<file path="src/rtl/i2s_streamer_pkg.sv">
// Shared types and constants for the I2S row streamer.
package i2s_streamer_pkg;

  localparam int unsigned HEADER_W = 16;
  localparam int unsigned WORD_W   = 16;
  localparam logic [1:0]  HDR_PAD  = 2'b00;

  typedef enum logic [2:0] {
    StIdle,
    StHeader,
    StData,
    StStall,
    StDone
  } state_e;

  // Words per frame: (nx + 1) * (ny + 1), range 1..256.
  function automatic logic [8:0] calc_words(input logic [3:0] nx, input logic [3:0] ny);
    logic [8:0] wx;
    logic [8:0] wy;
    wx = {5'd0, nx} + 9'd1;
    wy = {5'd0, ny} + 9'd1;
    return wx * wy;
  endfunction

endpackage

</file>
<file path="src/rtl/i2s_shift_out.sv">
// 16-bit parallel-load, MSB-first shift register driving the serial data line.
module i2s_shift_out
  import i2s_streamer_pkg::*;
(
  input  logic              clk,
  input  logic              rst_n,
  input  logic              load,
  input  logic              shift,
  input  logic [WORD_W-1:0] load_data,
  output logic              msb
);

  logic [WORD_W-1:0] sr_q;

  // Load has priority over shift; the register holds otherwise.
  always_ff @(posedge clk or negedge rst_n) begin
    if (!rst_n) begin
      sr_q <= '0;
    end else if (load) begin
      sr_q <= load_data;
    end else if (shift) begin
      sr_q <= {sr_q[WORD_W-2:0], 1'b0};
    end
  end

  assign msb = sr_q[WORD_W-1];

endmodule

</file>
<file path="src/rtl/i2s_row_streamer.sv">
// Streams one row frame (header + N pixel words) over a two-wire serial link.
// Each bit spans two clk cycles: i2s_clk low, then high.
// Build option: I2S_STREAMER_UNDERRUN_FILL_EN replaces the stall on a missing
// word with a zero fill word and a sticky underrun flag.
module i2s_row_streamer
  import i2s_streamer_pkg::*;
#(
  parameter int unsigned ROW_WRAP = 8
) (
  input  logic        clk,
  input  logic        rst_n,
  input  logic        start,
  input  logic [3:0]  num_modules_x,
  input  logic [3:0]  num_modules_y,
  input  logic [15:0] word_data,
  input  logic        word_valid,
  output logic        word_ready,
  output logic        i2s_clk,
  output logic        i2s_data,
  output logic        busy,
  output logic [5:0]  row_num,
  output logic        row_done,
  output logic        underrun
);

  state_e      state_q, state_d;
  logic        clk_q, clk_d;
  logic        busy_q, row_done_q;
  logic [5:0]  row_num_q, row_num_d;
  logic [3:0]  bit_cnt_q, bit_cnt_d;
  logic [8:0]  word_cnt_q, word_cnt_d;
  // Word count latched at start; later changes to num_modules_x/y are ignored.
  logic [8:0]  n_words_q, n_words_d;
  logic        sr_load, sr_shift;
  logic [WORD_W-1:0] sr_data;
  logic        last_bit_high;
  logic        words_left;
`ifdef I2S_STREAMER_UNDERRUN_FILL_EN
  logic        underrun_q, underrun_d;
`endif

  // High phase of the final bit of the word currently being shifted out.
  assign last_bit_high = clk_q && (bit_cnt_q == 4'hF);
  assign words_left    = (word_cnt_q != n_words_q);

  // Ready only in the cycle that the next word would be loaded.
  assign word_ready = (state_q == StStall) ||
                      (((state_q == StHeader) || (state_q == StData)) &&
                       last_bit_high && words_left);

  // Next-state, bit timing and shift register control.
  always_comb begin
    state_d    = state_q;
    clk_d      = 1'b0;
    row_num_d  = row_num_q;
    bit_cnt_d  = bit_cnt_q;
    word_cnt_d = word_cnt_q;
    n_words_d  = n_words_q;
    sr_load    = 1'b0;
    sr_shift   = 1'b0;
    sr_data    = '0;
`ifdef I2S_STREAMER_UNDERRUN_FILL_EN
    underrun_d = underrun_q;
`endif
    unique case (state_q)
      StIdle: begin
        if (start) begin
          state_d    = StHeader;
          n_words_d  = calc_words(num_modules_x, num_modules_y);
          word_cnt_d = '0;
          bit_cnt_d  = '0;
          sr_load    = 1'b1;
          sr_data    = {num_modules_x, num_modules_y, HDR_PAD, row_num_q};
        end
      end
      StHeader, StData: begin
        if (!clk_q) begin
          clk_d = 1'b1;
        end else if (bit_cnt_q != 4'hF) begin
          sr_shift  = 1'b1;
          bit_cnt_d = bit_cnt_q + 4'd1;
        end else if (!words_left) begin
          state_d   = StDone;
          row_num_d = (row_num_q == 6'(ROW_WRAP - 1)) ? 6'd0 : row_num_q + 6'd1;
        end else if (word_valid) begin
          state_d    = StData;
          sr_load    = 1'b1;
          sr_data    = word_data;
          word_cnt_d = word_cnt_q + 9'd1;
          bit_cnt_d  = '0;
        end else begin
`ifdef I2S_STREAMER_UNDERRUN_FILL_EN
          state_d    = StData;
          sr_load    = 1'b1;
          sr_data    = '0;
          word_cnt_d = word_cnt_q + 9'd1;
          bit_cnt_d  = '0;
          underrun_d = 1'b1;
`else
          // i2s_clk parks low and the data line keeps the last bit.
          state_d = StStall;
`endif
        end
      end
      StStall: begin
        if (word_valid) begin
          state_d    = StData;
          sr_load    = 1'b1;
          sr_data    = word_data;
          word_cnt_d = word_cnt_q + 9'd1;
          bit_cnt_d  = '0;
        end
      end
      StDone: begin
        state_d = StIdle;
      end
      default: begin
        state_d = StIdle;
      end
    endcase
  end

  // State and registered outputs.
  always_ff @(posedge clk or negedge rst_n) begin
    if (!rst_n) begin
      state_q    <= StIdle;
      clk_q      <= 1'b0;
      busy_q     <= 1'b0;
      row_done_q <= 1'b0;
      row_num_q  <= '0;
      bit_cnt_q  <= '0;
      word_cnt_q <= '0;
      n_words_q  <= '0;
    end else begin
      state_q    <= state_d;
      clk_q      <= clk_d;
      busy_q     <= (state_d != StIdle);
      row_done_q <= (state_d == StDone);
      row_num_q  <= row_num_d;
      bit_cnt_q  <= bit_cnt_d;
      word_cnt_q <= word_cnt_d;
      n_words_q  <= n_words_d;
    end
  end

`ifdef I2S_STREAMER_UNDERRUN_FILL_EN
  // Sticky underrun flag, cleared only by reset.
  always_ff @(posedge clk or negedge rst_n) begin
    if (!rst_n) begin
      underrun_q <= 1'b0;
    end else begin
      underrun_q <= underrun_d;
    end
  end

  assign underrun = underrun_q;
`else
  assign underrun = 1'b0;
`endif

  i2s_shift_out u_shift (
    .clk       (clk),
    .rst_n     (rst_n),
    .load      (sr_load),
    .shift     (sr_shift),
    .load_data (sr_data),
    .msb       (i2s_data)
  );

  assign i2s_clk  = clk_q;
  assign busy     = busy_q;
  assign row_done = row_done_q;
  assign row_num  = row_num_q;

endmodule

</file>
<file path="config.mk">
export PLATFORM = asap7
export DESIGN_NAME = i2s_row_streamer
export DESIGN_NICKNAME = d
export VERILOG_FILES = /design/src/rtl/i2s_streamer_pkg.sv /design/src/rtl/i2s_shift_out.sv /design/src/rtl/i2s_row_streamer.sv
export SDC_FILE = /design/constraint.sdc
export NUM_CORES = 1
export LEC_CHECK = 0
export BUFFER_PORTS_ARGS = -buffer_cell BUFx3_ASAP7_75t_R
export CAP_MARGIN = 25
export CORE_ASPECT_RATIO = 0.8
export CORE_UTILIZATION = 60
export CORNER = BC
export CTS_CLUSTER_SIZE = 25
export DETAILED_ROUTE_END_ITERATION = 10
export PLACE_DENSITY = 0.79
export SYNTH_ARGS = -nofsm -noshare
export SYNTH_HDL_FRONTEND = slang
export SYNTH_HIERARCHICAL = 1
export SYNTH_MINIMUM_KEEP_SIZE = 0
export SYNTH_SLANG_ARGS = --single-unit
</file>
<file path="constraint.sdc">
# times in ps, capacitances in fF
create_clock -name clk -period 670 [get_ports clk]
set_input_delay 0 -clock clk [delete_from_list [all_inputs] [get_ports clk]]
set_output_delay 0 -clock clk [all_outputs]
set_load 5 [all_outputs]
</file>
[After elaboration in Yosys (flattened, before gate mapping)]
Index checks and enable logic that the tools add are counted.
Operators by class
  $add $sub $neg: 5
  multipliers: 1
  eq/ne operators: 13
  multiplexer cells: 39
  bitwise logic cells: 2
  reductions and logical operators: 14
Operators by type and width (number)
  2-to-1 mux 16 bit: 7
  one-hot mux 16 bit (3 select lines): 1
  2-to-1 mux 9 bit: 5
  one-hot mux 9 bit (3 select lines): 1
  2-to-1 mux 4 bit: 5
  2-to-1 mux 3 bit: 5
  one-hot mux 4 bit (3 select lines): 1
  2-to-1 mux 1 bit: 11
  adder 4 x 1 -> 5 bit (second input constant): 2
  adder 9 x 1 -> 9 bit (second input constant): 1
  multiplier 5 x 5 -> 9 bit: 1
  inequality test 9 bit: 1
  one-hot mux 3 bit (3 select lines): 1
  inequality test 2 bit (second input constant): 4
  AND reduction 4 bit: 2
  adder 6 x 1 -> 6 bit (second input constant): 1
  == test 3 x 2 -> 1 bit (second input constant): 2
  == test 6 x 3 -> 1 bit (second input constant): 1
  2-to-1 mux 6 bit: 1
  nonzero test 3 bit: 2
  AND reduction 5 bit: 1
  adder 4 x 1 -> 4 bit (second input constant): 1
  == test 4 bit (second input constant): 1
  inequality test 4 bit (second input constant): 1
  11 further kinds: 15
Word-level totals
  flip-flop bits (word level): 50
  input bits: 28
  output and inout bits: 12
  logic and storage cells: 83

[Depth between registers and ports, before layout]
Gate-level depths: netlist (run 1).
  depth after elaboration: 6
  mapped depth: 16
  depth with buffers taken out: 15

[Modules after synthesis]
Netlist (run 1), hierarchy kept.
Modules (own cells, without submodules)
  i2s_row_streamer: times used 1, cells an instance 323, area each 41.568 um^2, sequential area each 12.510 um^2
  i2s_shift_out: times used 1, cells an instance 85, area each 12.101 um^2, sequential area each 6.065 um^2

[Least setup slack after synthesis (run 1)]
No wires, ideal clock.
  path kind: input port to flip-flop
  start point: input num_modules_y[1]
  end point: register n_words_q[5]
  setup time: 14.7 ps
  arrival: 328.7 ps
  data required time: 655.3 ps
  setup slack: 326.6 ps
  stages on the path: 14
  buffers on the path: 1
  cell sequence: BUFx3 -> AND3x1 -> AND2x2 -> OR3x1 -> AO32x1 -> XNOR2x2 -> FAx1 -> INVx1 -> XNOR2x2 -> NOR2x1 -> FAx1 -> XNOR2x2 -> XNOR2x2 -> OA21x2
Between the ends
  word-level cells in the longest chain between the ends: 2
Ends and longest elaborated chain
  start, declared: RTL line i2s_row_streamer.sv:14  | input logic [3:0] num_modules_y,
  adder 4 x 1 -> 5 bit: RTL line i2s_streamer_pkg.sv:21  | wy = {5'd0, ny} + 9'd1;
  multiplier 5 x 5 -> 9 bit: RTL line i2s_streamer_pkg.sv:22  | return wx * wy;
  end signal, assigned: RTL line i2s_row_streamer.sv:142  | n_words_q <= n_words_d;
  end, declared: RTL line i2s_row_streamer.sv:33  | logic [8:0] n_words_q, n_words_d;
No other way between the ends.
A chain may end at the register's enable or synchronous reset.

[Final worst setup path (run 1)]
  start point: register bit_cnt_q[0]
  end point: register u_shift.sr_q[14]
Between the ends
  word-level cells in the longest chain between the ends: 5
  elaborated cells on any way between the ends: 12
  those cells by class: eq/ne: 1; mux: 10; reduce/logical: 1
Ends and longest elaborated chain
  start, declared: RTL line i2s_row_streamer.sv:30  | logic [3:0] bit_cnt_q, bit_cnt_d;
  start signal, assigned: RTL line i2s_row_streamer.sv:140  | bit_cnt_q <= bit_cnt_d;
  inequality test 4 bit *: RTL line i2s_row_streamer.sv:79  | end else if (bit_cnt_q != 4'hF) begin
  2-to-1 mux 1 bit *: RTL line i2s_row_streamer.sv:79
  2-to-1 mux 1 bit *: RTL line i2s_row_streamer.sv:77  | if (!clk_q) begin
  one-hot mux 1 bit (3 select lines) *: RTL line i2s_row_streamer.sv:65  | unique case (state_q)
  via sr_load: RTL line i2s_row_streamer.sv:34  | logic sr_load, sr_shift;
  2-to-1 mux 16 bit or nonzero test 2 bit (tied branches)
  end signal, assigned: RTL line i2s_shift_out.sv:20  | sr_q <= load_data;
  end signal, assigned: RTL line i2s_shift_out.sv:22  | sr_q <= {sr_q[WORD_W-2:0], 1'b0};
  end, declared: RTL line i2s_shift_out.sv:13  | logic [WORD_W-1:0] sr_q;
Mark *: on every way through the listed nets, which the timed path passes. The rest lies on a longest branch.

==> results_dict.tcl, run 1 <==
set metrics [dict create \
    start_util 0.609 \
    clock_latency_ps 44 \
    timing.rr.start "bit_cnt_q[0]" \
    async_reset_ff_frac 1.00 \
    max_slew_margin 0.399 \
    postPlaceCellArea_um2 59.2 \
    critPathCaptureType "flop" \
    cts_tree "done" \
    final_area_um2 63.8 \
    track_usage 0.100 \
    fill_cells 501 \
    synth_seq_cells 49 \
    num_vias 4206 \
    grt_overflow_total 0 \
    drt-total-wl_um 1070 \
    drt_iter0_markers 129 \
    multi_input_area_um2 30.7 \
    violations "hold timing" \
    synth_xor_area_frac 0.0932 \
    ios 40 \
    fin_crit_sh 0.499 \
    path_clk_slew_ps 36 \
    netlist_instances 408 \
    pre_cts_slack_ps 304 \
    vdd_drop_max_v 0.00297 \
    cts_buffers 5 \
    ant_nets 0 \
    grt_max_degree 50 \
    layout_commonest_cell "BUFx2" \
    clockRootBuffer "BUFx2" \
    synth-adder-area-share 0.0250 \
    status "finished, violations left" \
    hold_viol 4 \
    die_h_um 10.5 \
    area_growth_syn_to_layout_pct 18.9 \
    synthesis.area_um2 53.7 \
    synthSimpleGateAreaFrac 0.228 \
    final.setup_skew_ps 6.05 \
    portBuffers 38 \
    total_power_uw 446 \
    vias_per_cell 7.05 \
    fp.coreArea_um2 88.1 \
    dr_wl_m4_um 110 \
    synth_compound_area_frac 0.226 \
    cp_max_fo 18 \
    powerDensity_nw_per_um2 6990 \
    seq_area_um2 18.6 \
    dieArea_um2 132 \
    finalSetupViolCount 0 \
    setup_ws_ps 336 \
    clkSinkCount 49 \
    r2r-end "u_shift/sr_q[14]" \
    row_count 31 \
    wl_m3_um 543 \
    ys_warn_count 33 \
    cts_max_level 2 \
    wl_per_cell_um 1.79 \
    start_kind "flop" \
    drive_gt1_frac 0.402 \
    synth_ff_type "DFFASRHQNx1" \
    hpwlAfterDp_um 744 \
    grt_pass1_wl_um 1780 \
    max_freq_ghz 2.99 \
    synth_cell_type_count 42 \
    tns_ps 0 \
    drc 0 \
    diodes 0 \
    maxCapViolCount 0 \
    synth_area_per_cell_um2 0.132 \
    dr.pass1.iters 5 \
    worstSetupStartpoint "bit_cnt_q[0]" \
    fin_hold_ws_ps -1.74 \
    cp.required_ps 711 \
    place_congestion 0.529 \
    wl_m2_um 391 \
    final_max_slew_viol_count 0 \
    cts_buffer_depth 2 \
    hold_path.class "input port to async pin" \
    cp.arrival_ps 376 \
    grt_setup_unrepaired "false" \
    die_x_um 12.6 \
    ys_seq_area_frac 0.346 \
    grt_pass1_vias 3857 \
    tightest_slew_ps 192 \
    worstRegToRegCells 10 \
    power_leakage_nw 35.9 \
    worstSetupPathType "flop to flop" \
    r2r_slack_ps 336 \
    critPathCapture "u_shift/sr_q[14]" \
    synth_comb_area_leader "simple AND/OR/NAND/NOR gates" \
    period_minus_slack_ps 334 \
    nets 566 \
    final_cell_mix "BUFx2, INVx1, DFFASRHQNx1, TIEHIx1, BUFx3" \
]
[worst min path at each step]
stage,startpoint,to,slack [ps],depth (start not counted)
after floorplan,rst_n,bit_cnt_q[0],-17,0
after global placement,rst_n,row_num[1],20,1
after detailed placement,rst_n,row_num[1],20,1
after CTS,num_modules_y[2],u_shift/sr_q[10],0.5,4
after global routing,num_modules_y[2],u_shift/sr_q[10],0.8,4
final,rst_n,row_num[1],-2,3
[metal layers]
metal	part of all wire	vias to the layer above	global-route usage
M5	0.022	0	0.0183
M4	0.10	28	0.0222
M3	0.51	289	0.207
M7	0	-	0
M6	0	0	0
M2	0.37	2285	0.239
M1	-	1604	-
[stage by stage]
step,std cells,util,hold slack (ps)
finish,597,0.724,-1.74
global route,597,0.724,0.813
CTS,597,0.724,0.494
detailed placement,536,0.671,19.8
global placement,536,0.671,19.7
floorplan,455,-,-16.9
[critical path: stages, from the launching register on]
cell and delay, ps:
DFFASRHQNx1 58, OR3x1 33, OR2x2 21, OR3x1 23
AO21x1 20, AO21x2 24, NAND2x1 52, INVx4 26
OA211x2 38, AO21x1 17, BUFx2 14
[sequential cells by signal (all words and copies together) (netlist names)]
name and flops:
bit_cnt_q 4, busy 1, i2s_clk 1, n_words_q 9, row_done 1, row_num 6
state_q 2, u_shift/sr_q 16, word_cnt_q 9
[cells in the mapped netlist (all sizes together) (6+ instances only)]
master,n,area [µm²]
OR4,10,1.02
NOR2,10,0.875
AO21,40,3.65
OR3,16,1.40
OAI21,6,0.700
OA21,8,0.816
AO32,16,1.87
XOR2,7,1.12
AND3,19,1.68
BUF,19,1.71
DFFASRHQN,49,18.6
XNOR2,24,3.88
AND4,8,0.831
OA211,25,2.92
AND2,26,2.45
INV,56,2.51
NAND2,35,3.06
[kinds of logic (layout without fill, tap and decap cells)]
kind of cell | count (synthesis) | in the layout
xor gates and xnor gates | 31 | 31
adders and majority gates | 8 | 8
buffers and inverters | 75 | 155
AOI/OAI and AO/OA | 109 | 109
DFF | 49 | 49
and+or+nand+nor | 133 | 133
other | 3 | 50
[cell type report]
class | count | area share
tap | 62 | 0.0283
multi-input combinational | 281 | 0.482
clock buffer | 7 | 0.0105
tie | 50 | 0.0343
timing repair buffer | 91 | 0.113
sequential | 49 | 0.291
inverter | 56 | 0.0393
clock inverter | 1 | 0.00160
[power by group]
part | internal, mW | leakage (nW) | switching (mW)
Combinational | 0.127 | 30.1 | 0.111
Clock | 0.0237 | 0.571 | 0.0381
Sequential | 0.124 | 5.22 | 0.0228
[what timing repair did]
item	CTS	global route
hold buffers	53	0
setup buffers	0	0
gates resized for setup	0	0
endpoints found under the hold margin	68	0
Note: power is estimated with default switching activity, not from simulation.
==> run 2, diff against run 1 <==
--- a/config.mk
+++ b/config.mk
@@ -8,11 +8,11 @@
 export BUFFER_PORTS_ARGS = -buffer_cell BUFx3_ASAP7_75t_R
 export CAP_MARGIN = 25
 export CORE_ASPECT_RATIO = 0.8
-export CORE_UTILIZATION = 60
+export CORE_UTILIZATION = 54
 export CORNER = BC
 export CTS_CLUSTER_SIZE = 25
 export DETAILED_ROUTE_END_ITERATION = 10
-export PLACE_DENSITY = 0.79
+export PLACE_DENSITY = 0.75
 export SYNTH_ARGS = -nofsm -noshare
 export SYNTH_HDL_FRONTEND = slang
 export SYNTH_HIERARCHICAL = 1
==> constraint.sdc (replaced) <==
# times in ps, capacitances in fF
create_clock -name clk -period 270 [get_ports clk]
set_input_delay 0 -clock clk [delete_from_list [all_inputs] [get_ports clk]]
set_output_delay 0 -clock clk [all_outputs]
set_load 5 [all_outputs]
==> results_dict.tcl, run 2 (synthesis gave the netlist of run 1 again) <==
set metrics [dict create \
    slowest_delay_ps 41 \
    clock_latency_ps 44 \
    hpwlAfterDp_um 828 \
    max_slew_margin 0.446 \
    hold_path.class "input port to flop" \
    ant_nets 0 \
    fin_crit_sh 0.988 \
    p_int_uw 724 \
    seq_area_um2 18.6 \
    hold_depth 4 \
    drt_iter0_markers 158 \
    final.setup_skew_ps 3.62 \
    r2r_slack_ps 6 \
    row_count 32 \
    start_kind "input port" \
    grt_pass1_wl_um 1950 \
    clockRootBuffer "BUFx4" \
    clkSinkCount 49 \
    largest_register_ff_count 16 \
    clkPwrFrac 0.136 \
    fill_cells 500 \
    drt-total-wl_um 1180 \
    hold_start "num_modules_x[2]" \
    place_congestion 0.551 \
    grt_setup_unrepaired "true" \
    worstSetupPathType "input port to flop" \
    tightest_slew_ps 177 \
    cts_buffers 5 \
    critPathSlowestCell "FAx1" \
    finalSetupViolCount 0 \
    cts_max_level 2 \
    postPlaceCellArea_um2 64.3 \
    wl_per_cell_um 1.82 \
    dieArea_um2 144 \
    powerDensity_nw_per_um2 16800 \
    r2r-end "u_shift/sr_q[9]" \
    p_switching_uw 441 \
    cts_tree "done" \
    timing.rr.start "bit_cnt_q[1]" \
    grt_overflow_total 0 \
    regMostFlops "u_shift/sr_q" \
    vias_per_cell 6.94 \
    critPathCaptureType "flop" \
    fin_hold_ws_ps 0.313 \
    track_usage 0.101 \
    die_h_um 10.9 \
    dr.pass1.iters 4 \
    grt_max_degree 50 \
    crit_chain "BUFx12f, AND3x4, AND2x4, OR3x1, AO32x1, XNOR2x2, FAx1, BUFx3, INVx4, XNOR2x2, NOR2x1, FAx1, XNOR2x2, XNOR2x2, OA21x2" \
    status "completed" \
    final_max_slew_viol_count 0 \
    final_area_um2 69.6 \
    drive_gt1_frac 0.467 \
    vdd_drop_max_v 0.00822 \
    p_comb_frac 0.555 \
    start_util 0.561 \
    wl_m3_um 601 \
    drc 0 \
    highest_layer "M5" \
    cp_max_fo 6 \
    power_leakage_nw 41.9 \
    hold_viol 0 \
    tns_ps 0 \
    cp.arrival_ps 298 \
    power_frac_seq 0.310 \
    wl_m2_um 444 \
    maxCapViolCount 0 \
    die_x_um 13.1 \
    multi_input_area_um2 31.1 \
    layout_commonest_cell "BUFx3" \
    max_freq_ghz 3.75 \
    reg_top3 "u_shift/sr_q x16, n_words_q x9, word_cnt_q x9" \
    diodes 0 \
    fp.coreArea_um2 95.6 \
    cts_buffer_depth 2 \
    cp.required_ps 301 \
    grt_pass1_vias 4175 \
    power.share.switching 0.378 \
    path_clk_slew_ps 20 \
    nets 618 \
    crit_path_frequent_cell "XNOR2x2" \
    worstRegToRegCells 10 \
    dr_wl_m4_um 108 \
    period_minus_slack_ps 267 \
    area_growth_syn_to_layout_pct 29.6 \
    min_to "u_shift/sr_q[14]" \
    final_cell_mix "BUFx3, INVx1, DFFASRHQNx1, TIEHIx1, BUFx2" \
    portBuffers 38 \
    num_vias 4516 \
    ios 40 \
]
==> run 2: how the worst max path moves through the flow <==
stage | cells past startpoint | from | to
after floorplan | 14 | num_modules_y[0] | n_words_q[5]
after global placement | 15 | num_modules_y[0] | n_words_q[5]
after detailed placement | 15 | num_modules_y[0] | n_words_q[5]
after CTS | 15 | num_modules_y[1] | n_words_q[5]
after global routing | 15 | num_modules_y[0] | n_words_q[5]
final | 15 | num_modules_y[0] | n_words_q[5]
==> run 2: cell type report <==
| cell class | count | area share |
|---|---|---|
| well taps | 64 | 0.0268 |
| multi-input cells | 281 | 0.447 |
| tie cells | 50 | 0.0314 |
| inverters | 56 | 0.0375 |
| clock inverters | 1 | 0.00105 |
| repair buffers | 143 | 0.178 |
| flip-flops and latches | 49 | 0.267 |
| clock buffers | 7 | 0.0109 |
==> run 2: layer usage <==
metal | GRT usage | vias up
M6 | 0 | 0
M1 | - | 1706
M4 | 0.0218 | 29
M7 | 0 | -
M3 | 0.209 | 314
M2 | 0.240 | 2467
M5 | 0.0191 | 0
==> run 2: worst max-delay path: cells and delay by family <==
family                     cells  cell delay, ps
AOI/OAI and AO/OA              2              38
xor gates and xnor gates       4              93
adders and majority gates      2              63
buffers and inverters          3              38
and+or+nand+nor                4              63
==> run 2: stage by stage <==
step | util | std cells | power (mW) | worst slack (ps)
5_1_grt | 0.727 | 651 | 1.20 | -5.09
3_5_place_dp | 0.673 | 593 | 0.968 | -65.7
3_3_place_gp | 0.673 | 593 | 0.961 | -59.4
6_report | 0.727 | 651 | 1.17 | 3.25
2_1_floorplan | - | 455 | 0.875 | -58.1
4_1_cts | 0.721 | 649 | 1.15 | -0.563
==> run 2: power groups by stage <==
stage | sequential, mW | combinational [mW] | clock [mW]
2_1_floorplan | 0.364 | 0.511 | 0
3_3_place_gp | 0.365 | 0.596 | 0
3_5_place_dp | 0.367 | 0.601 | 0
4_1_cts | 0.361 | 0.636 | 0.157
5_1_grt | 0.365 | 0.674 | 0.163
6_report | 0.361 | 0.647 | 0.158
==> run 2: timing repair <==
action / 4_1_cts / 5_1_grt
hold endpoints to repair: 68 / 0
pin swaps: 14 / 16
hold buffers: 47 / 0
setup buffers: 4 / 2
setup endpoints to repair: 3 / 5
gates resized for setup: 11 / 11
==> run 3, diff against run 2 <==
--- a/config.mk
+++ b/config.mk
@@ -12,7 +12,7 @@
 export CORNER = BC
 export CTS_CLUSTER_SIZE = 25
 export DETAILED_ROUTE_END_ITERATION = 10
-export PLACE_DENSITY = 0.75
+export PLACE_DENSITY = 0.81
 export SYNTH_ARGS = -nofsm -noshare
 export SYNTH_HDL_FRONTEND = slang
 export SYNTH_HIERARCHICAL = 1
==> results_dict.tcl, run 3 (synthesis gave the netlist of run 1 again) <==
set metrics [dict create \
    final_cell_mix "BUFx3, INVx1, BUFx2" \
    total_power_mw 1.16 \
    dr.pass1.iters 4 \
    grt_pass1_vias 4315 \
    min_to "word_cnt_q[4]" \
    max_slew_margin 0.482 \
    fp.coreArea_um2 95.6 \
    num_vias 4577 \
    timing.rr.start "bit_cnt_q[2]" \
    p_switching_uw 439 \
    violations "setup timing" \
    worstRegToRegCells 9 \
    status "finished, violations left" \
    final.setup_skew_ps 3.74 \
    drc 0 \
    ant_nets 0 \
    area_growth_syn_to_layout_pct 30.6 \
    place_inst 593 \
    dieArea_um2 144 \
    tightest_slew_ps 166 \
    p_comb_frac 0.559 \
    nets 627 \
    hold_path.class "input port to flop" \
    max_freq_ghz 3.67 \
    clockRootBuffer "BUFx4" \
    hold_viol 0 \
    cts_buffers 5 \
    portBuffers 38 \
    clock_latency_ps 45 \
    final_util 0.733 \
    path_clk_slew_ps 21 \
    ios 40 \
    fin_hold_ws_ps 2.75 \
    cp.required_ps 300 \
    cts_buffer_depth 2 \
    power.share.switching 0.377 \
    final_max_slew_viol_count 0 \
    die_x_um 13.1 \
    largest_register_ff_count 16 \
    powerDensity_nw_per_um2 16600 \
    vias_per_cell 6.95 \
    hold_depth 4 \
    use_m3 0.211 \
    hold_start "start" \
    layout_commonest_cell "BUFx3" \
    diodes 0 \
    grt_use_m2 0.231 \
    r2r_slack_ps 6 \
    grtUsagem4 0.0278 \
    cts_max_level 2 \
    cp.arrival_ps 303 \
    vdd_drop_max_v 0.00975 \
    die_h_um 10.9 \
    critPathCaptureType "flop" \
    power_leakage_nw 42.4 \
    place_congestion 0.536 \
    grt_setup_unrepaired "true" \
    grt_pass1_wl_um 1950 \
    pre_cts_slack_ps -65.1 \
    r2r-end "word_cnt_q[3]" \
    regMostFlops "u_shift/sr_q" \
    p_int_uw 725 \
    reg_top3 "u_shift/sr_q x16, n_words_q x9, word_cnt_q x9" \
    start_util 0.561 \
    period_minus_slack_ps 273 \
    clkSinkCount 49 \
    cp_max_fo 4 \
    track_usage 0.101 \
    grt_max_degree 50 \
    drive_gt1_frac 0.472 \
    fin_crit_sh 1.01 \
    clkPwrFrac 0.130 \
    setup_ws_ps -2.78 \
    grt_busiest_layer "M2" \
    final_cells 659 \
    drt_iter0_markers 127 \
    cts_tree "done" \
    hpwlAfterDp_um 822 \
    worstSetupPathType "input port to flop" \
    start_kind "input port" \
    grt_overflow_total 0 \
    row_count 32 \
    drt-total-wl_um 1150 \
    finalSetupViolCount 1 \
    wl_per_cell_um 1.75 \
    maxCapViolCount 0 \
    power_frac_seq 0.311 \
]
[run 3: cell count changes in the layout (fill, tap and decap cells not counted), sizes merged]
cell	before	now
BUF	150	158
[run 3: cell type report]
cell class                      count  area, µm²
Multi-Input combinational cell    281       31.0
Fill cell                         469       25.5
Timing Repair Buffer              152       13.1
Clock buffer                        6      0.685
Tap cell                           64       1.87
Inverter                           56       2.57
Tie cell                           50       2.19
Clock inverter                      1     0.0875
Sequential cell                    49       18.6
[run 3: worst max-delay path: stages]
cell and delay, ps:
BUFx12f 10, BUFx6f 12, NAND2x2 6, BUFx3 13
AO21x1 14, OA211x2 27, AOI21x1 13, XNOR2x2 28
FAx1 36, INVx1 12, AND2x2 20, OR4x1 26
OA211x2 26, AND4x1 13, MAJx2 21, XNOR2x1 15
AOI21x1 9
[run 3: per-stage QoR]
| step | instance area, µm² | setup TNS, ps |
|---|---|---|
| after global placement | 64.3 | -196 |
| after detailed placement | 64.3 | -215 |
| after CTS | 70.0 | -4.23 |
| after global routing | 70.1 | -18.1 |
| final | 70.1 | -2.78 |
| after floorplan | 56.1 | -176 |
[run 3: repair_timing]
action | in CTS | in global routing
pin swaps | 15 | 20
endpoints found under the hold margin | 68 | 0
endpoints found under the setup margin | 3 | 5
gates resized for setup | 14 | 1
setup buffers | 8 | 1
hold buffers | 50 | 0
[run 3: power by group through the flow]
stage               sequential, mW  clock (mW)  combinational [mW]
CTS                          0.361       0.152               0.640
finish                       0.362       0.152               0.652
floorplan                    0.364           0               0.511
detailed placement           0.367           0               0.601
global route                 0.365       0.160               0.676
global placement             0.366           0               0.594
[run 3: worst max path at each step]
| stage | from | to | slack (ps) | depth (start not counted) |
|---|---|---|---|---|
| floorplan | num_modules_y[0] | n_words_q[5] | -58 | 14 |
| global placement | num_modules_y[0] | n_words_q[5] | -60 | 15 |
| detailed placement | num_modules_y[0] | n_words_q[5] | -65 | 15 |
| CTS | num_modules_y[1] | n_words_q[6] | -3 | 17 |
| global route | num_modules_y[1] | n_words_q[6] | -12 | 17 |
| finish | num_modules_y[1] | n_words_q[6] | -3 | 17 |
[run 3: routing by layer]
layer | up-vias | routed length, µm | part of all wire
M5 | 0 | 23 | 0.020
M7 | - | 0 | 0
M6 | 0 | 0 | 0
M2 | 2478 | 411 | 0.36
M1 | 1723 | - | -
M3 | 341 | 591 | 0.51
M4 | 35 | 126 | 0.11
